File: src/rtl/control_carrera.sv
// control_carrera: race-control FSM for the line-follower timing system.
//
// Conditions the raw finish-line sensor and the arm pushbutton (2-FF sync, debounce,
// rising-edge detect), drives reset_timer/enable_timer of the cronometro, enforces a
// post-start lockout so the robot body cannot re-trigger the line, aborts overlong runs
// and latches the final mm:ss read back from the cronometro.
//
// Ports:
//   clk           system clock, rising edge
//   rst_n         asynchronous active-low reset
//   sensor_meta   raw line sensor, asynchronous, 1 = robot over line
//   btn_armar     raw pushbutton, asynchronous, 1 = pressed
//   segundos      cronometro seconds (0..59)
//   minutos       cronometro minutes
//   reset_timer   to cronometro: hold count at 0:00
//   enable_timer  to cronometro: count enable
//   tiempo_seg    latched final seconds
//   tiempo_min    latched final minutes
//   tiempo_valido 1 = tiempo_* holds a completed run
//   estado        FSM state code (0 idle, 1 armed, 2 running, 3 finished, 4 timeout)

module control_carrera #(
  parameter int unsigned CLK_FREQ    = 25_000_000,
  parameter int unsigned DEBOUNCE_MS = 10,
  parameter int unsigned LOCKOUT_S   = 2,
  parameter int unsigned TIMEOUT_MIN = 9
) (
  input  logic       clk,
  input  logic       rst_n,
  input  logic       sensor_meta,
  input  logic       btn_armar,
  input  logic [5:0] segundos,
  input  logic [3:0] minutos,
  output logic       reset_timer,
  output logic       enable_timer,
  output logic [5:0] tiempo_seg,
  output logic [3:0] tiempo_min,
  output logic       tiempo_valido,
  output logic [2:0] estado
);

  // Debounce window must be at least one cycle.
  localparam int unsigned DbCyc = CLK_FREQ / 1000 * DEBOUNCE_MS;
  localparam int unsigned DbW   = (DbCyc > 1) ? $clog2(DbCyc + 1) : 1;
  localparam logic [DbW-1:0] DbLast = DbW'(DbCyc - 1);

  localparam int unsigned LkCyc = LOCKOUT_S * CLK_FREQ;
  localparam int unsigned LkW   = (LkCyc > 1) ? $clog2(LkCyc + 1) : 1;
  localparam logic [LkW-1:0] LkMax = LkW'(LkCyc);

  localparam logic [2:0] StIdle      = 3'd0;
  localparam logic [2:0] StArmado    = 3'd1;
  localparam logic [2:0] StCorriendo = 3'd2;
  localparam logic [2:0] StFin       = 3'd3;
  localparam logic [2:0] StTimeout   = 3'd4;

  // Conditioning lanes: index 0 = sensor, index 1 = button.
  localparam int unsigned NumIn = 2;
  localparam int unsigned InSen = 0;
  localparam int unsigned InBtn = 1;

  logic [NumIn-1:0] raw_in;
  logic [NumIn-1:0] sync1_q, sync2_q;
  logic [NumIn-1:0] db_q, db_d;
  logic [NumIn-1:0] prev_q;
  logic [NumIn-1:0] pulse;
  logic [DbW-1:0]   db_cnt_q [NumIn];
  logic [DbW-1:0]   db_cnt_d [NumIn];

  assign raw_in = {btn_armar, sensor_meta};

  // ---------------------------------------------------------------------------
  // Input conditioning
  // ---------------------------------------------------------------------------

  always_ff @(posedge clk or negedge rst_n) begin
    if (!rst_n) begin
      sync1_q <= '0;
      sync2_q <= '0;
    end else begin
      sync1_q <= raw_in;
      sync2_q <= sync1_q;
    end
  end

  // Debounced value follows the synced value only after DbCyc consecutive cycles of
  // disagreement; any re-agreement restarts the count.
  always_comb begin
    db_d = db_q;
    for (int i = 0; i < int'(NumIn); i++) begin
      db_cnt_d[i] = '0;
      if (sync2_q[i] != db_q[i]) begin
        if (db_cnt_q[i] == DbLast) begin
          db_d[i] = sync2_q[i];
        end else begin
          db_cnt_d[i] = db_cnt_q[i] + DbW'(1);
        end
      end
    end
  end

  always_ff @(posedge clk or negedge rst_n) begin
    if (!rst_n) begin
      db_q   <= '0;
      prev_q <= '0;
      for (int i = 0; i < int'(NumIn); i++) begin
        db_cnt_q[i] <= '0;
      end
    end else begin
      db_q   <= db_d;
      prev_q <= db_q;
      for (int i = 0; i < int'(NumIn); i++) begin
        db_cnt_q[i] <= db_cnt_d[i];
      end
    end
  end

  // One-cycle pulse on each 0->1 change of the debounced value.
  assign pulse = db_q & ~prev_q;

  logic sen_pulse, btn_pulse;
  assign sen_pulse = pulse[InSen];
  assign btn_pulse = pulse[InBtn];

  // ---------------------------------------------------------------------------
  // Race FSM
  // ---------------------------------------------------------------------------

  logic [2:0]     state_q, state_d;
  logic [LkW-1:0] lk_q, lk_d;
  logic           reset_timer_q, reset_timer_d;
  logic           enable_timer_q, enable_timer_d;
  logic [5:0]     tiempo_seg_q, tiempo_seg_d;
  logic [3:0]     tiempo_min_q, tiempo_min_d;
  logic           tiempo_valido_q, tiempo_valido_d;
  logic           lockout_done;
  logic           timeout_hit;

  assign lockout_done = (lk_q == LkMax);
  assign timeout_hit  = (32'(minutos) >= TIMEOUT_MIN);

  // Priority: button > sensor > timeout.
  always_comb begin
    state_d = state_q;
    case (state_q)
      StIdle: begin
        if (btn_pulse) state_d = StArmado;
      end
      StArmado: begin
        if (sen_pulse) state_d = StCorriendo;
      end
      StCorriendo: begin
        if (btn_pulse) begin
          state_d = StArmado;
        end else if (sen_pulse && lockout_done) begin
          state_d = StFin;
        end else if (timeout_hit) begin
          state_d = StTimeout;
        end
      end
      StFin, StTimeout: begin
        if (btn_pulse) state_d = StArmado;
      end
      default: state_d = StIdle;
    endcase
  end

  // Lockout counter restarts on every entry to the running state and saturates.
  always_comb begin
    lk_d = lk_q;
    if (state_d == StCorriendo) begin
      if (state_q != StCorriendo) begin
        lk_d = '0;
      end else if (!lockout_done) begin
        lk_d = lk_q + LkW'(1);
      end
    end
  end

  // Outputs are derived from the next state so they change on the transition edge.
  always_comb begin
    reset_timer_d   = (state_d == StIdle) || (state_d == StArmado);
    enable_timer_d  = (state_d == StCorriendo);
    tiempo_seg_d    = tiempo_seg_q;
    tiempo_min_d    = tiempo_min_q;
    tiempo_valido_d = tiempo_valido_q;
    if (state_d == StArmado) begin
      tiempo_seg_d    = '0;
      tiempo_min_d    = '0;
      tiempo_valido_d = 1'b0;
    end else if ((state_q == StCorriendo) && (state_d == StFin)) begin
      tiempo_seg_d    = segundos;
      tiempo_min_d    = minutos;
      tiempo_valido_d = 1'b1;
    end else if (state_d == StTimeout) begin
      tiempo_valido_d = 1'b0;
    end
  end

  always_ff @(posedge clk or negedge rst_n) begin
    if (!rst_n) begin
      state_q         <= StIdle;
      lk_q            <= '0;
      reset_timer_q   <= 1'b1;
      enable_timer_q  <= 1'b0;
      tiempo_seg_q    <= '0;
      tiempo_min_q    <= '0;
      tiempo_valido_q <= 1'b0;
    end else begin
      state_q         <= state_d;
      lk_q            <= lk_d;
      reset_timer_q   <= reset_timer_d;
      enable_timer_q  <= enable_timer_d;
      tiempo_seg_q    <= tiempo_seg_d;
      tiempo_min_q    <= tiempo_min_d;
      tiempo_valido_q <= tiempo_valido_d;
    end
  end

  assign estado        = state_q;
  assign reset_timer   = reset_timer_q;
  assign enable_timer  = enable_timer_q;
  assign tiempo_seg    = tiempo_seg_q;
  assign tiempo_min    = tiempo_min_q;
  assign tiempo_valido = tiempo_valido_q;

endmodule

File: config.mk
export PLATFORM = asap7
export DESIGN_NAME = control_carrera
export DESIGN_NICKNAME = d
export VERILOG_FILES = /design/src/rtl/control_carrera.sv
export SDC_FILE = /design/constraint.sdc
export NUM_CORES = 1
export LEC_CHECK = 0
export BUFFER_PORTS_ARGS = -buffer_cell BUFx2_ASAP7_75t_R
export CAP_MARGIN = 40
export CORE_MARGIN = 0.5
export CORE_UTILIZATION = 55
export CORNER = BC
export DETAILED_ROUTE_END_ITERATION = 16
export MAX_ROUTING_LAYER = M5
export PLACE_DENSITY = 0.74
export SYNTH_ARGS = -nofsm -noshare
export SYNTH_HDL_FRONTEND = slang
export SYNTH_SLANG_ARGS = --single-unit
File: constraint.sdc
# times in ps, capacitances in fF
create_clock -name clk -period 450 [get_ports clk]
set_input_delay 90 -clock clk [delete_from_list [all_inputs] [get_ports clk]]
set_output_delay 90 -clock clk [all_outputs]
set_load 0.5 [all_outputs]
File: asap7_excerpts/config.mk
# From asap7/config.mk (excerpt)
# The design's config.mk overrides what is set with ?=.
export DONT_USE_CELLS          = *x1p*_ASAP7* *xp*_ASAP7*
export DONT_USE_CELLS          += SDF* ICG*
export IO_PLACER_H             ?= M4
export IO_PLACER_V             ?= M5
export PLACE_DENSITY ?= 0.60
export MIN_ROUTING_LAYER       ?= M2
export MIN_CLK_ROUTING_LAYER   ?= M4
export MAX_ROUTING_LAYER       ?= M7
File: asap7_excerpts/tech.lef
# From asap7/lef/asap7_tech_1x_201209.lef (excerpt)
LAYER M1
  TYPE ROUTING ;
  DIRECTION VERTICAL ;
  PITCH 0.036 ;
  WIDTH 0.018 ;
END M1
LAYER M2
  TYPE ROUTING ;
  DIRECTION HORIZONTAL ;
  WIDTH 0.018 ;
  PITCH 0.045 0.036 ;
END M2
LAYER M3
  TYPE ROUTING ;
  DIRECTION VERTICAL ;
  PITCH 0.036 ;
  WIDTH 0.018 ;
END M3
LAYER M4
  TYPE ROUTING ;
  DIRECTION HORIZONTAL ;
  PITCH 0.048 ;
  WIDTH 0.024 ;
END M4
LAYER M5
  TYPE ROUTING ;
  DIRECTION VERTICAL ;
  PITCH 0.048 ;
  WIDTH 0.024 ;
END M5
LAYER M6
  TYPE ROUTING ;
  DIRECTION HORIZONTAL ;
  PITCH 0.064 ;
  WIDTH 0.032 ;
END M6
LAYER M7
  TYPE ROUTING ;
  DIRECTION VERTICAL ;
  PITCH 0.064 ;
  WIDTH 0.032 ;
  TYPE ROUTING ;
  DIRECTION VERTICAL ;
END M7
# From asap7/lef/asap7sc7p5t_28_R_1x_220121a.lef (excerpt)
SITE asap7sc7p5t
  CLASS CORE ;
  SIZE 0.054 BY 0.270 ;
END asap7sc7p5t
File: asap7_excerpts/setRC.tcl
# From asap7/setRC.tcl (excerpt)
# Resistance in kohm and capacitance in fF, per um of wire. Final timing uses extracted values instead.
set_layer_rc -layer M2 -resistance 4.62311E-02 -capacitance 1.84542E-01
set_layer_rc -layer M3 -resistance 3.63251E-02 -capacitance 1.53955E-01
set_layer_rc -layer M4 -resistance 2.03083E-02 -capacitance 1.89434E-01
set_layer_rc -layer M5 -resistance 1.93005E-02 -capacitance 1.71593E-01
set_layer_rc -layer M6 -resistance 1.18619E-02 -capacitance 1.76146E-01
set_layer_rc -layer M7 -resistance 1.25311E-02 -capacitance 1.47030E-01
set_wire_rc -signal -resistance 3.23151E-02 -capacitance 1.73323E-01
set_wire_rc -clock -resistance 5.13971E-02 -capacitance 1.44549E-01
File: asap7_excerpts/cells.lib
/* An excerpt, not the whole library; the values are those that the flow read. Cells: for some kinds
   of gate, the type with the most total area after synthesis of the first run. Some cells of the
   worst setup path after synthesis of the first run are included. Some of that path's arcs have
   their delay table, in full. The other tables are samples, cut to their first index points. Units
   and nominal conditions, the same in each file, are given once. Everything else is left out. */
/* asap7/lib/NLDM/asap7sc7p5t_SIMPLE_RVT_FF_nldm_211120.lib.gz */
library (asap7sc7p5t_SIMPLE_RVT_FF_nldm_250407) {
  delay_model : table_lookup;
  capacitive_load_unit (1,ff);
  leakage_power_unit : "1pW";
  time_unit : "1ps";
  voltage_unit : "1V";
  nom_temperature : 0;
  nom_voltage : 0.77;
  operating_conditions (FF_0.77_0) {
    process : 1;
    temperature : 0;
    voltage : 0.77;
  }
  lu_table_template (delay_template_7x7) {
    variable_1 : input_net_transition;
    variable_2 : total_output_net_capacitance;
  }
  cell (AND2x2_ASAP7_75t_R) {
    area : 0.08748;
    pin (Y) {
      direction : output;
      function : "(A * B)";
      timing () {
        related_pin : "B";
        timing_sense : positive_unate;
        timing_type : combinational;
        cell_rise (delay_template_7x7) {
          index_1 ("5, 10, 20, 40, 80, 160, 320");
          index_2 ("1.44, 2.88, 5.76, 11.52, 23.04, 46.08, 92.16");
          values ( \
            "14.5526, 17.064, 21.3821, 29.3052, 44.6323, 75.0805, 135.871", \
            "16.0074, 18.5079, 22.8394, 30.7643, 46.0984, 76.553, 137.348", \
            "18.674, 21.1732, 25.5252, 33.439, 48.7714, 79.2408, 140.036", \
            "22.2, 24.7497, 29.1523, 37.1895, 52.5519, 83.0027, 143.811", \
            "26.787, 29.3834, 33.8191, 41.8233, 57.2419, 87.7866, 148.593", \
            "32.2677, 35.0826, 39.6322, 47.6557, 62.9111, 93.4601, 154.605", \
            "38.3376, 41.5458, 46.4652, 54.6509, 69.957, 100.328, 161.188" \
          );
        }
      }
    }
    pin (A) {
      direction : input;
      capacitance : 0.565527;
    }
    pin (B) {
      direction : input;
      capacitance : 0.577011;
    }
  }
  cell (AND3x1_ASAP7_75t_R) {
    area : 0.08748;
    cell_leakage_power : 64.4823;
    leakage_power () {
      value : 64.4823;
    }
    pin (Y) {
      direction : output;
      function : "(A * B * C)";
    }
    pin (A) {
      direction : input;
      capacitance : 0.653322;
    }
    pin (B) {
      direction : input;
      capacitance : 0.612447;
    }
    pin (C) {
      direction : input;
      capacitance : 0.645417;
    }
  }
  cell (NAND2x1_ASAP7_75t_R) {
    area : 0.08748;
    cell_leakage_power : 73.0228;
    leakage_power () {
      value : 73.0228;
    }
    pin (Y) {
      direction : output;
      function : "(!A) + (!B)";
    }
    pin (A) {
      direction : input;
      capacitance : 1.07898;
    }
    pin (B) {
      direction : input;
      capacitance : 1.08055;
    }
  }
  cell (OR3x1_ASAP7_75t_R) {
    area : 0.08748;
    cell_leakage_power : 72.8067;
    leakage_power () {
      value : 72.8067;
    }
    pin (Y) {
      direction : output;
      function : "(A) + (B) + (C)";
    }
    pin (A) {
      direction : input;
      capacitance : 0.653695;
    }
    pin (B) {
      direction : input;
      capacitance : 0.613187;
    }
    pin (C) {
      direction : input;
      capacitance : 0.646268;
    }
  }
  cell (OR5x1_ASAP7_75t_R) {
    area : 0.11664;
    pin (Y) {
      direction : output;
      function : "(A) + (B) + (C) + (D) + (E)";
      timing () {
        related_pin : "D";
        timing_sense : positive_unate;
        timing_type : combinational;
        cell_fall (delay_template_7x7) {
          index_1 ("5, 10, 20, 40, 80, 160, 320");
          index_2 ("0.72, 1.44, 2.88, 5.76, 11.52, 23.04, 46.08");
          values ( \
            "31.0154, 34.1902, 39.3472, 47.8413, 62.5728, 89.858, 143.277", \
            "31.9488, 35.1254, 40.2692, 48.7728, 63.4906, 90.7866, 144.206", \
            "33.6021, 36.7786, 41.9195, 50.4247, 65.15, 92.4509, 145.871", \
            "36.3921, 39.5975, 44.7668, 53.2798, 68.0244, 95.3381, 148.739", \
            "40.2084, 43.5131, 48.8743, 57.6098, 72.5667, 99.9795, 153.383", \
            "46.3699, 49.8347, 55.3851, 64.3203, 79.5006, 107.21, 160.851", \
            "57.3596, 61.1592, 67.1435, 76.5934, 92.1576, 120.086, 173.673" \
          );
        }
      }
    }
    pin (A) {
      direction : input;
      capacitance : 0.56734;
    }
    pin (B) {
      direction : input;
      capacitance : 0.522478;
    }
    pin (C) {
      direction : input;
      capacitance : 0.520474;
    }
    pin (D) {
      direction : input;
      capacitance : 0.52088;
    }
    pin (E) {
      direction : input;
      capacitance : 0.561649;
    }
  }
  cell (XOR2x2_ASAP7_75t_R) {
    area : 0.16038;
    pin (Y) {
      direction : output;
      function : "(A * !B) + (!A * B)";
      timing () {
        related_pin : "B";
        timing_sense : non_unate;
        timing_type : combinational;
        cell_rise (delay_template_7x7) {
          index_1 ("5, 10, 20, 40, 80, 160, 320");
          index_2 ("1.44, 2.88, 5.76, 11.52, 23.04, 46.08, 92.16");
          values ( \
            "23.7563, 26.3745, 30.8549, 38.8895, 54.2573, 84.6917, 145.422", \
            "25.3921, 28.0178, 32.4869, 40.5247, 55.8974, 86.3347, 147.082", \
            "28.3523, 30.9757, 35.4471, 43.4804, 58.8523, 89.293, 150.045", \
            "32.7811, 35.3928, 39.8584, 47.8967, 63.2699, 93.7107, 154.458", \
            "39.2371, 41.8523, 46.3264, 54.3679, 69.7531, 100.177, 160.907", \
            "48.7828, 51.403, 55.8866, 63.9474, 79.327, 109.777, 170.522", \
            "63.5591, 66.2051, 70.6985, 78.7952, 94.2042, 124.651, 185.44" \
          );
        }
      }
    }
    pin (A) {
      direction : input;
      capacitance : 0.995826;
    }
    pin (B) {
      direction : input;
      capacitance : 1.08174;
    }
  }
}
/* asap7/lib/NLDM/asap7sc7p5t_SEQ_RVT_FF_nldm_220123.lib */
library (asap7sc7p5t_SEQ_RVT_FF_nldm_220123) {
  power_lut_template (passive_power_template_7x1) {
    variable_1 : input_transition_time;
  }
  cell (DFFASRHQNx1_ASAP7_75t_R) {
    area : 0.37908;
    leakage_power () {
      value : 190.671;
    }
    pin (QN) {
      direction : output;
      function : "IQN";
    }
    pin (CLK) {
      direction : input;
      capacitance : 0.503152;
      internal_power () {
        when : "(!D * !RESETN * !SETN * !QN)";
        rise_power (passive_power_template_7x1) {
          index_1 ("5, 10, 20");
          values ( \
            "0.3345, 0.32966, 0.324972" \
          );
        }
      }
    }
    pin (D) {
      direction : input;
      capacitance : 0.623429;
    }
    pin (RESETN) {
      direction : input;
      capacitance : 0.802909;
    }
    pin (SETN) {
      direction : input;
      capacitance : 1.16446;
    }
    ff (IQN,IQNN) {
      clear : "!SETN";
      clocked_on : "CLK";
      next_state : "!D";
      preset : "!RESETN";
    }
  }
}
# Yosys cells after proc, flatten, opt, wreduce, memory -nomap -nowiden
# Cells that the tools add are included.
# totals
register_bits,86
in_bits,14
# op_classes
order_cmp,1
n_addsub,3
muxes,19
bitwise,2
eq_ne,15
n_reduce_logical,11
# ops
operator,n
18-bit 2-to-1 mux,4
26-bit 2-to-1 mux,2
18-bit by 1-bit adder with 18-bit output (second input constant),2
18-bit == test (second input constant),2
26-bit by 1-bit adder with 26-bit output (second input constant),1
26-bit == test (second input constant),1
3-bit 2-to-1 mux,5
3-bit by 2-bit == test with 1-bit output (second input constant),4
6-bit 2-to-1 mux,2
3-bit case mux with 3 select lines,1
4-bit 2-to-1 mux,2
3-bit by 1-bit == test with 1-bit output (second input constant),2
3-bit == test (second input constant),2
3-bit logical NOT,2
2-bit AND reduction,3
4-bit greater-or-equal comparator (second input constant),1
1-bit 2-to-1 mux,3
3-bit by 2-bit inequality test with 1-bit output (second input constant),1
3-bit nonzero test,1
3-bit OR reduction,1
2-bit AND,1
1-bit logical AND,2
1-bit inequality test,2
2-bit by 1-bit inequality test with 1-bit output (second input constant),1
3 further kinds,3

# Depth between registers and ports, before layout
# Gate-level depths: netlist of the first run.
# logic_depth
ltp_word,10
ltp_mapped,9
mapped_depth_nobuf,7

# Worst setup path after synthesis of the first run
# OpenSTA, ideal clock, no wires.
# synth_timing
path_kind,reg2reg
from,register db_cnt_q[0] in the netlist's numbering
to,register db_cnt_q[17] in the netlist's numbering
n_path_buf,0
period_less_slack_ps,263.2
stages_incl_launch_ff,7
arrival_ps,248.5
setup_slack_ps,186.8
path_cell_list,DFFASRHQNx1 OR4x1 OR5x1 OR4x1 OR4x1 XOR2x2 AND2x2
# synth_rtl
item,line_no,text
"start, declared",67,logic [DbW-1:0] db_cnt_q [NumIn];
"start signal, assigned by index",113,db_cnt_q[i] <= db_cnt_d[i];

# Final worst setup path of the first run
# layout_timing
from,register state_q[1] (netlist: estado[1])
to,register lk_q[16]
# layout_via
elab_chain_len,6
# layout_lines
item,line_no,text
"start, declared",129,"logic [2:0] state_q, state_d;"
"start signal, assigned",202,state_q <= StIdle;
"start signal, assigned",210,state_q <= state_d;
3-bit 2-to-1 mux,157,end else if (timeout_hit) begin
3-bit 2-to-1 mux,155,end else if (sen_pulse && lockout_done) begin
3-bit 2-to-1 mux,153,if (btn_pulse) begin
3-bit case mux with 3 select lines,145,case (state_q)
3-bit by 2-bit == test with 1-bit output,171,if (state_d == StCorriendo) begin
2-bit AND reduction (no line),--,
"end signal, assigned",211,lk_q <= lk_d;
"end, declared",130,"logic [LkW-1:0] lk_q, lk_d;"
# Parallel ways exist; a longest one is shown, timed or not.
# A chain may end at the register's enable or synchronous reset.

# Use of the excerpt's cells after synthesis of the first run
# synth_cell_usage
lib_cell,n,area_um2
DFFASRHQNx1,86,32.601
AND3x1,50,4.374
OR3x1,44,3.849
NAND2x1,37,3.237
AND2x2,20,1.750
XOR2x2,6,0.962
OR5x1,6,0.700
types not in the excerpt (29),220,19.916
total,469,67.389

# Worst setup path after synthesis of the first run, arc by arc
# OpenSTA, ideal clock, no wires.
# synth_launch
path_kind,reg2reg
launch_clock_arrival_ps,0.0
# synth_arcs
lib_cell,pins,edge_in_out,input_slew_ps,output_load_fF,cell_delay_ps
DFFASRHQNx1,CLK to QN,rise to fall,0.0,3.99,48.9
OR4x1,D to Y,fall to fall,32.1,5.29,43.5
OR5x1,D to Y,fall to fall,32.2,4.03,47.1
OR4x1,D to Y,fall to fall,28.2,3.53,38.2
OR4x1,D to Y,fall to fall,24.0,1.68,31.9
XOR2x2,B to Y,fall to rise,15.1,0.58,25.3
AND2x2,B to Y,rise to rise,6.5,0.62,13.6
# synth_capture
arrival_ps,248.5
t_required_ps,435.3
setup_slack_ps,186.8

==> results of run 1 <==
power groups by stage:
| stage | Sequential [mW] | Clock, mW | Combinational, mW |
|---|---|---|---|
| after detailed placement | 0.188 | 0 | 0.0231 |
| after floorplan | 0.188 | 0 | 0.0137 |
| after global placement | 0.188 | 0 | 0.0229 |
| after global routing | 0.182 | 0.195 | 0.0250 |
| final | 0.182 | 0.184 | 0.0233 |
| after CTS | 0.183 | 0.187 | 0.0232 |
per-layer routing:
metal / part of all wire [%] / track usage [%] / wire length [microns]
M2: 37 / 24.8 / 446
M3: 52 / 20.7 / 620
M4: 7.9 / 2.31 / 94
M5: 2.4 / 3.20 / 29
M6: 0 / - / 0
M7: 0 / - / 0
metrics by stage:
stage          hold slack, ps  utilization (%)  cell area, sq um  setup slack, ps  std cells
4_1_cts                  31.8             64.2              76.3              132        665
6_report                 32.1             64.2              76.3              130        665
3_3_place_gp             30.9             62.6              74.4              105        649
3_5_place_dp             31.6             62.7              74.6              133        650
2_1_floorplan            30.8                -              71.1              187        554
5_1_grt                  32.8             64.2              76.3              122        665
final cells by class:
cell class / count / area [sq um] / area share, %
multi-input cells: 306 / 30.7 / 40.3
clock inverters: 2 / 0.175 / 0.229
inverters: 60 / 2.64 / 3.46
well taps: 80 / 2.33 / 3.06
repair buffers: 32 / 2.49 / 3.27
flip-flops and latches: 86 / 32.6 / 42.7
tie cells: 86 / 3.76 / 4.93
clock buffers: 13 / 1.57 / 2.06
state kept, by name (all words and copies together) (netlist names):
name           flops
db_cnt_q          36
lk_q              26
tiempo_seg         6
tiempo_min         4
estado             3
db_q               2
prev_q             2
sync1_q            2
sync2_q            2
enable_timer       1
reset_timer        1
tiempo_valido      1
kinds of logic (layout without fill, tap and decap cells):
| family | after synthesis | count (layout) | synth area share [%] |
|---|---|---|---|
| buf+inv | 76 | 107 | 5.93 |
| xor+xnor | 7 | 7 | 1.69 |
| compound gates | 69 | 69 | 12.3 |
| simple gates | 230 | 230 | 31.6 |
| other cells | 1 | 86 | 0.0649 |
| flops | 86 | 86 | 48.4 |
synth_stat cells, types with 6 or more instances:
| master | n |
|---|---|
| AND5x1 | 10 |
| OR3x1 | 44 |
| AND4x1 | 14 |
| AND3x1 | 50 |
| BUFx2 | 9 |
| XOR2x2 | 6 |
| AND2x2 | 20 |
| OR2x2 | 18 |
| OAI22x1 | 13 |
| OAI21x1 | 10 |
| NAND2x1 | 37 |
| OA21x2 | 9 |
| NOR2x1 | 12 |
| INVx1 | 59 |
| AO21x1 | 13 |
| OR5x1 | 6 |
| AO32x1 | 9 |
| DFFASRHQNx1 | 86 |
| OR4x1 | 14 |
worst min-delay path by stage:
stage | from | slack, ps | cells after the start | endpoint
5_1_grt | sync1_q[0]$_DFF_PN0_ | 33 | 1 | sync2_q[0]$_DFF_PN0_
4_1_cts | sync1_q[1]$_DFF_PN0_ | 32 | 1 | sync2_q[1]$_DFF_PN0_
2_1_floorplan | sync1_q[0]$_DFF_PN0_ | 31 | 1 | sync2_q[0]$_DFF_PN0_
6_report | sync1_q[1]$_DFF_PN0_ | 32 | 1 | sync2_q[1]$_DFF_PN0_
3_3_place_gp | sync1_q[0]$_DFF_PN0_ | 31 | 1 | sync2_q[0]$_DFF_PN0_
3_5_place_dp | sync1_q[1]$_DFF_PN0_ | 32 | 1 | sync2_q[1]$_DFF_PN0_
==> results.json, run 1 <==
{
  "synth-seq-area-share_pct": 48.4,
  "synthFlopType": "DFFASRHQNx1",
  "ff2ff_path_depth": 8,
  "hold_buffers": 0,
  "p_seq_share_pct": 46.8,
  "die_h_microns": 12.1,
  "syn_inst": 469,
  "drt_drc_violations_left": 0,
  "fin_setup_tns_ps": 0,
  "wire_per_inst_microns": 1.79,
  "drv_cap": 0,
  "gr-usage-all-layers_pct": 13.5,
  "vias": 4681,
  "power_uw": 390,
  "drive_gt1_share_pct": 18.8,
  "final_cell_mix": "DFFASRHQNx1, TIEHIx1, INVx1",
  "switchingPower_uw": 116,
  "finalWeightedCongestion": 0.590,
  "insertion_delay_ps": 48,
  "avgSynthCellArea_sq_um": 0.144,
  "syn2layout_area_growth_pct": 13.3,
  "fin_nets": 595,
  "clock_skew_ps": 3.12,
  "p_comb_share_pct": 6.0,
  "slowest_delay_ps": 65,
  "synth.ff_latch_count": 86,
  "coreArea_sq_um": 119,
  "period_share_pct": 71.0,
  "nFillCells": 623,
  "worst-path-stages": 8,
  "ys_types": 36,
  "worst_slew_pin_slew_ps": 123,
  "min_path_type": "flop to flop",
  "rsz0062_at_grt": "no",
  "cp.required_ps": 483,
  "via_per_inst": 7.04,
  "reg2reg_from": "estado[1]$_DFF_PN0_",
  "relSlewSlack_pct": 61.6,
  "cts_buffer_depth": 2,
  "dieWidth_microns": 12.1,
  "status": "finished, final reports clean",
  "cts_resized": 0,
  "crit_chain": "INVx2 -> AND3x1 -> BUFx3 -> AO33x2 -> AOI21x1 -> BUFx6f -> OR3x1 -> OAI22x1",
  "firstDrtPassIters": 4,
  "setup_viol": 0,
  "timing_max_transition_violations_final": 0,
  "fmax_mhz": 3130,
  "critPathLaunch": "estado[1]$_DFF_PN0_",
  "critPathCaptureType": "flop",
  "layout_min_cycle_time_ps": 320,
  "grt_max_degree": 57,
  "crit_arrival_ps": 352,
  "pwr-share-clk_pct": 47.2,
  "port-buffer-count": 29,
  "grt_pass1_wl_microns": 2000,
  "clock-sinks": 86,
  "antenna_cells": 0,
  "crit_buf_inv": 3,
  "hold_viol_final": 0,
  "dr.first_iter.drc_count": 145,
  "p_per_area_nw_per_um2": 5110,
  "critPathMaxFanout": 28,
  "syn_area_sq_um": 67.4,
  "async_reset_ff_share_pct": 100,
  "synthTopCellsByArea": "DFFASRHQNx1, AND3x1, OR3x1",
  "crit_path_end": "lk_q[16]$_DFFE_PN0P_",
  "wl_microns": 1190,
  "gr-total-overflow": 0,
  "p_int_uw": 274,
  "ant_nets": 0,
  "num_rows": 40,
  "path_delay_family": "simple AND/OR/NAND/NOR gates",
  "yosysTopAreaCellShare_pct": 48.4,
  "initial_core_util_pct": 56.6,
  "die-area_sq_um": 146,
  "postCtsSetupRepairBufs": 0,
  "critPathSlowestCell": "OR3x1",
  "cts_tree": "done",
  "yosys.area.top_type": "DFFASRHQNx1",
  "clk_pin_slew_worst_paths_ps": 19,
  "hpwl_microns": 844,
  "p_leak_nw": 38.4,
  "start_kind": "flop",
  "grt_pass1_vias": 4324,
  "worst-setup-path-type": "flop to flop",
  "yosys_warnings": 1,
  "htree_levels": 3,
  "r2r_slack_ps": 130,
  "r2r_end": "lk_q[16]$_DFFE_PN0P_",
  "cts-root-buf": "BUFx4",
  "io_pins": 30,
  "p_sw_share_pct": 29.7,
  "ir_drop_mv": 2.86,
  "tritoncts.num_buffers": 9
}
Note: power is estimated with default switching activity, not from simulation.
==> inputs of run 2 (changes only) <==
--- a/config.mk
+++ b/config.mk
@@ -5,6 +5,7 @@
 export SDC_FILE = /design/constraint.sdc
 export NUM_CORES = 1
 export LEC_CHECK = 0
+export ABC_AREA = 1
 export BUFFER_PORTS_ARGS = -buffer_cell BUFx2_ASAP7_75t_R
 export CAP_MARGIN = 40
 export CORE_MARGIN = 0.5
@@ -12,7 +13,7 @@
 export CORNER = BC
 export DETAILED_ROUTE_END_ITERATION = 16
 export MAX_ROUTING_LAYER = M5
-export PLACE_DENSITY = 0.74
+export PLACE_DENSITY = 0.77
 export SYNTH_ARGS = -nofsm -noshare
 export SYNTH_HDL_FRONTEND = slang
 export SYNTH_SLANG_ARGS = --single-unit
==> constraint.sdc (replaced) <==
# times in ps, capacitances in fF
create_clock -name clk -period 260 [get_ports clk]
set_input_delay 52 -clock clk [delete_from_list [all_inputs] [get_ports clk]]
set_output_delay 52 -clock clk [all_outputs]
set_load 0.5 [all_outputs]
==> run 2 against run 1 <==
  * Wire length is 1.2% higher
  * Combinational power is 140% higher
  * Clock power is 73% higher
  * Clock skew is 0.27 ps higher
  * Cell area is 14% higher
  * Via count is 6.3% higher
  * Global-route usage is 0.73 points lower
  * Synthesized cell count is 21% higher
  * Hold slack worse by 20 ps
  * Count of clock-buffer cells in the layout stayed put
  * Cell count is 18% higher
  * Critical path type unchanged
==> results.json, run 2 <==
{
  "synthTopCellsByArea": "DFFASRHQNx1, OAI21x1, NAND2x1",
  "start_kind": "flop",
  "p_int_uw": 458,
  "top_usage_layer": "M2",
  "coreArea_sq_um": 137,
  "via_per_inst": 6.37,
  "firstDrtPassIters": 2,
  "die_h_microns": 12.9,
  "avgSynthCellArea_sq_um": 0.137,
  "syn_inst": 567,
  "wl_m3_microns": 642,
  "hold_viol_final": 0,
  "cts_tree": "done",
  "dieWidth_microns": 12.9,
  "clk_pin_slew_worst_paths_ps": 18,
  "worst-setup-path-type": "flop to flop",
  "fin_nets": 706,
  "port-buffer-count": 29,
  "period_share_pct": 91.5,
  "p_sw_share_pct": 31.4,
  "wl_m2_microns": 447,
  "wire_per_inst_microns": 1.54,
  "cts_buffer_depth": 2,
  "setup_viol": 0,
  "dpl_cell_area_sq_um": 85.2,
  "antenna_cells": 0,
  "grtUsagem3_pct": 20.8,
  "critPathCaptureType": "flop",
  "die-area_sq_um": 166,
  "grt_pass1_wl_microns": 2110,
  "cp.required_ps": 296,
  "fmax_mhz": 4200,
  "rsz0062_at_grt": "no",
  "hold_depth": 2,
  "worst_slew_pin_slew_ps": 125,
  "drt_drc_violations_left": 0,
  "syn2layout_area_growth_pct": 12.4,
  "gr-usage-all-layers_pct": 12.7,
  "layout_min_cycle_time_ps": 238,
  "drive_gt1_share_pct": 19.3,
  "num_rows": 43,
  "p_seq_share_pct": 43.9,
  "synth-xor-area-share_pct": 1.24,
  "grt_pass1_vias": 4834,
  "initial_core_util_pct": 56.5,
  "yosys.area.top_type": "DFFASRHQNx1",
  "finish.utilization_pct": 63.5,
  "use_m4_pct": 2.34,
  "synthFlopType": "DFFASRHQNx1",
  "yosysTopAreaCellShare_pct": 42.1,
  "ys_types": 33,
  "postCtsSetupRepairBufs": 0,
  "clock-sinks": 86,
  "final_common_cell": "INVx1",
  "hpwl_microns": 917,
  "m4_length_microns": 82,
  "min_path_type": "primary input to flop",
  "status": "finished, final reports clean",
  "yosysMostFrequentCell": "INVx1",
  "grt_max_degree": 62,
  "cts_resized": 0,
  "async_reset_ff_share_pct": 100,
  "largest_reg_flops": 36,
  "relSlewSlack_pct": 60.8,
  "p_leak_nw": 41.8,
  "clock_skew_ps": 3.39,
  "grt_util_m2_pct": 21.6,
  "wl_microns": 1200,
  "switchingPower_uw": 210,
  "whs_endpoint": "sync1_q[0]$_DFF_PN0_",
  "r2r_end": "lk_q[17]$_DFFE_PN0P_",
  "gr-total-overflow": 0,
  "synth_compound_area_share_pct": 18.5,
  "dr.first_iter.drc_count": 53,
  "cts-root-buf": "BUFx4",
  "vias": 4978,
  "r2r_slack_ps": 22,
  "critPathMaxFanout": 7,
  "ff2ff_path_depth": 9,
  "synthSimpleGateAreaFrac_pct": 28.8,
  "synth.ff_latch_count": 86,
  "timing_max_transition_violations_final": 0,
  "fin_setup_tns_ps": 0,
  "worstHoldStart": "sensor_meta",
  "pwr-share-clk_pct": 47.8,
  "crit_arrival_ps": 274,
  "insertion_delay_ps": 49,
  "reg2reg_from": "lk_q[0]$_DFFE_PN0P_",
  "hold_buffers": 2,
  "final_area_sq_um": 87.1,
  "syn_area_sq_um": 77.5,
  "synth-seq-area-share_pct": 42.1,
  "holdWs_ps": 12.3,
  "drv_cap": 0,
  "synth-adder-area-share_pct": 0,
  "final_cell_mix": "INVx1, DFFASRHQNx1, TIEHIx1",
  "finalWeightedCongestion": 0.570,
  "ys_top_cells_by_count": "INVx1, DFFASRHQNx1, OAI21x1, NAND2x1, NOR2x1",
  "ant_nets": 0,
  "p_comb_share_pct": 8.3,
  "io_pins": 30,
  "synth_comb_area_leader": "simple AND/OR/NAND/NOR gates",
  "largest-register": "db_cnt_q",
  "yosys_warnings": 1,
  "htree_levels": 3,
  "ir_drop_mv": 3.56,
  "p_per_area_nw_per_um2": 7670,
  "tritoncts.num_buffers": 9
}
[run 2: how the worst max path moves through the flow]
stage	start	endpoint	slack, ps	cells past startpoint
floorplan	lk_q[0]$_DFFE_PN0P_	lk_q[17]$_DFFE_PN0P_	25	9
CTS	lk_q[0]$_DFFE_PN0P_	lk_q[17]$_DFFE_PN0P_	21	9
global placement	lk_q[0]$_DFFE_PN0P_	lk_q[17]$_DFFE_PN0P_	29	9
global route	lk_q[0]$_DFFE_PN0P_	lk_q[17]$_DFFE_PN0P_	12	9
finish	lk_q[0]$_DFFE_PN0P_	lk_q[17]$_DFFE_PN0P_	22	9
detailed placement	lk_q[0]$_DFFE_PN0P_	lk_q[17]$_DFFE_PN0P_	25	9
[run 2: worst max-delay path, stage by stage, from the launching register on]
cell         delay (ps)
DFFASRHQNx1          55
NOR2x1               20
NAND2x1              24
NOR3x1               20
NAND2x1              19
NOR2x2               21
NAND2x1              21
XOR2x2               28
NAND2x1               7
OAI21x1               9
[run 2: power groups by stage]
stage,Clock (mW),Sequential [mW],Combinational (mW)
3_5_place_dp,0,0.302,0.0546
5_1_grt,0.337,0.293,0.0594
2_1_floorplan,0,0.302,0.0347
3_3_place_gp,0,0.302,0.0542
4_1_cts,0.323,0.293,0.0554
6_report,0.319,0.293,0.0556
[run 2: kinds of logic (layout without fill, tap and decap cells)]
family / after synthesis / count (layout)
DFF: 86 / 86
and+or+nand+nor: 221 / 221
other: 1 / 86
xor gates and xnor gates: 6 / 6
buffers and inverters: 127 / 171
AOI/OAI and AO/OA: 126 / 126
[run 2: per-layer routing]
| metal | vias up | share of wire (%) |
|---|---|---|
| M7 | - | 0 |
| M6 | 0 | 0 |
| M5 | 0 | 2.6 |
| M4 | 43 | 6.8 |
| M3 | 219 | 53 |
| M2 | 2756 | 37 |
| M1 | 1960 | - |
[run 2: cell type report]
class / count / area (sq um)
multi-input combinational: 353 / 37.6
clock buffer: 13 / 1.57
fill: 706 / 50.2
timing repair buffer: 41 / 3.60
inverter: 115 / 5.35
tie: 86 / 3.76
tap: 86 / 2.51
sequential: 86 / 32.6
clock inverter: 2 / 0.175
[run 2: through the flow]
stage               power, mW  instances  setup slack, ps
detailed placement      0.357        765             24.5
finish                  0.668        782             22.1
CTS                     0.672        782             20.8
floorplan               0.336        652             24.8
global placement        0.356        765             29.1
global route            0.689        782             11.6
==> inputs of run 3 (changes only) <==
--- a/config.mk
+++ b/config.mk
@@ -6,14 +6,14 @@
 export NUM_CORES = 1
 export LEC_CHECK = 0
 export ABC_AREA = 1
-export BUFFER_PORTS_ARGS = -buffer_cell BUFx2_ASAP7_75t_R
+export BUFFER_PORTS_ARGS = -buffer_cell BUFx4_ASAP7_75t_R
 export CAP_MARGIN = 40
 export CORE_MARGIN = 0.5
 export CORE_UTILIZATION = 55
 export CORNER = BC
 export DETAILED_ROUTE_END_ITERATION = 16
 export MAX_ROUTING_LAYER = M5
-export PLACE_DENSITY = 0.77
+export PLACE_DENSITY = 0.81
 export SYNTH_ARGS = -nofsm -noshare
 export SYNTH_HDL_FRONTEND = slang
 export SYNTH_SLANG_ARGS = --single-unit
==> run 3 against run 2 <==
  * Flip-flop and latch count is the same
  * Critical path depth grew 1
  * Global-route usage grew 0.51 points
  * Clock skew is essentially flat
  * Cell count is the same
  * Die area is the same
  * Via count grew 1.3%
  * Cell area grew 0.70%
  * Register-to-register slack lost 4 ps
  * Highest routed layer unchanged
  * Sequential power is essentially flat
  * Hold slack lost 6.8 ps
  * Clock power is essentially flat
==> results.json, run 3 (synthesis results as in run 2) <==
{
  "p_int_uw": 451,
  "critPathLaunch": "lk_q[5]$_DFFE_PN0P_",
  "dr.first_iter.drc_count": 83,
  "cts-root-buf": "BUFx4",
  "grt_pass1_wl_microns": 2180,
  "final_area_sq_um": 87.7,
  "num_rows": 43,
  "port-buffer-count": 29,
  "reg2reg_from": "lk_q[5]$_DFFE_PN0P_",
  "worst-setup-path-type": "flop to flop",
  "die-area_sq_um": 166,
  "slowest_delay_ps": 56,
  "worst_slew_pin_slew_ps": 94.3,
  "final_cell_mix": "INVx1, DFFASRHQNx1, TIEHIx1",
  "p_sw_share_pct": 32.7,
  "place_inst": 767,
  "cts_resized": 0,
  "die_h_microns": 12.9,
  "drt_drc_violations_left": 0,
  "coreArea_sq_um": 137,
  "clk_pin_slew_worst_paths_ps": 20,
  "cts_tree": "done",
  "clock-sinks": 86,
  "hold_viol_final": 0,
  "relSlewSlack_pct": 70.5,
  "min_path_type": "primary input to flop",
  "clock_skew_ps": 3.41,
  "period_share_pct": 93.2,
  "pwr-share-clk_pct": 47.8,
  "dieWidth_microns": 12.9,
  "gr-total-overflow": 0,
  "crit_buf_inv": 1,
  "via_per_inst": 6.45,
  "rsz0062_at_grt": "no",
  "tritoncts.num_buffers": 9,
  "largest-register": "db_cnt_q",
  "start_kind": "flop",
  "fin_setup_tns_ps": 0,
  "syn2layout_area_growth_pct": 13.2,
  "hpwl_microns": 941,
  "crit_arrival_ps": 277,
  "switchingPower_uw": 219,
  "insertion_delay_ps": 49,
  "fin_nets": 706,
  "power_uw": 670,
  "vias": 5044,
  "final_cells": 782,
  "grt_max_degree": 45,
  "place_ws_ps": 24.4,
  "r2r_slack_ps": 18,
  "postCtsSetupRepairBufs": 0,
  "path_delay_family": "simple AND/OR/NAND/NOR gates",
  "grt_pass1_vias": 4977,
  "p_leak_nw": 42.9,
  "critPathSlowestCell": "DFFASRHQNx1",
  "whs_endpoint": "sync1_q[1]$_DFF_PN0_",
  "p_seq_share_pct": 43.7,
  "io_pins": 30,
  "timing_max_transition_violations_final": 0,
  "finalWeightedCongestion": 0.580,
  "initial_core_util_pct": 56.5,
  "critPathMaxFanout": 11,
  "finish.utilization_pct": 63.9,
  "fmax_mhz": 4130,
  "layout_min_cycle_time_ps": 242,
  "drv_cap": 0,
  "antenna_cells": 0,
  "p_comb_share_pct": 8.5,
  "ant_nets": 0,
  "worst_slack_ps": 17.7,
  "dpl_cell_area_sq_um": 86.0,
  "largest_reg_flops": 36,
  "ff2ff_path_depth": 10,
  "final_common_cell": "INVx1",
  "crit_chain": "NAND2x1 -> NOR2x2 -> NAND2x2 -> NOR2x2 -> NAND3x2 -> OAI21x1 -> AOI21x1 -> NAND2x2 -> BUFx6f -> OAI21x1",
  "hold_depth": 1,
  "ir_drop_mv": 4.30,
  "drive_gt1_share_pct": 19.3,
  "cts_buffer_depth": 2,
  "status": "finished, final reports clean",
  "worstHoldStart": "btn_armar",
  "htree_levels": 3,
  "r2r_end": "lk_q[1]$_DFFE_PN0P_",
  "gr-usage-all-layers_pct": 13.2,
  "wire_per_inst_microns": 1.60,
  "p_per_area_nw_per_um2": 7640,
  "hold_buffers": 0,
  "cp.required_ps": 294,
  "critPathCaptureType": "flop",
  "holdWs_ps": 5.50,
  "wl_microns": 1250,
  "firstDrtPassIters": 3,
  "setup_viol": 0
}
## run 3: area by class of cell
type	instances	area (sq um)
flip-flops and latches	86	32.6
multi-input cells	353	37.6
clock inverters	4	0.335
clock buffers	11	1.39
well taps	86	2.51
inverters	115	5.35
tie cells	86	3.76
repair buffers	41	4.24
fillers	678	49.6
## run 3: routing by layer
| layer | vias up | wire, microns | track usage (%) |
|---|---|---|---|
| M1 | 1959 | - | - |
| M2 | 2790 | 436 | 22.3 |
| M7 | - | 0 | - |
| M6 | 0 | 0 | - |
| M3 | 255 | 690 | 22.2 |
| M5 | 0 | 28 | 2.39 |
| M4 | 40 | 96 | 2.56 |
## run 3: power groups by stage
stage / Clock, mW / Combinational (mW) / Sequential (mW)
floorplan: 0 / 0.0347 / 0.302
global placement: 0 / 0.0561 / 0.302
detailed placement: 0 / 0.0565 / 0.302
CTS: 0.323 / 0.0566 / 0.293
global route: 0.337 / 0.0609 / 0.293
finish: 0.320 / 0.0570 / 0.293
## run 3: worst max-delay path by stage
stage | to | slack [ps] | depth (start not counted)
finish | lk_q[1]$_DFFE_PN0P_ | 18 | 10
global route | lk_q[13]$_DFFE_PN0P_ | 11 | 10
CTS | lk_q[17]$_DFFE_PN0P_ | 21 | 9
detailed placement | lk_q[13]$_DFFE_PN0P_ | 24 | 10
global placement | lk_q[17]$_DFFE_PN0P_ | 27 | 9
floorplan | lk_q[17]$_DFFE_PN0P_ | 25 | 9
## run 3: worst register-to-register path, stage delays in order (launching register included)
cell and delay [ps]:
DFFASRHQNx1 56, NAND2x1 24, NOR2x2 12, NAND2x2 10
NOR2x2 11, NAND3x2 18, OAI21x1 15, AOI21x1 20
NAND2x2 20, BUFx6f 24, OAI21x1 18
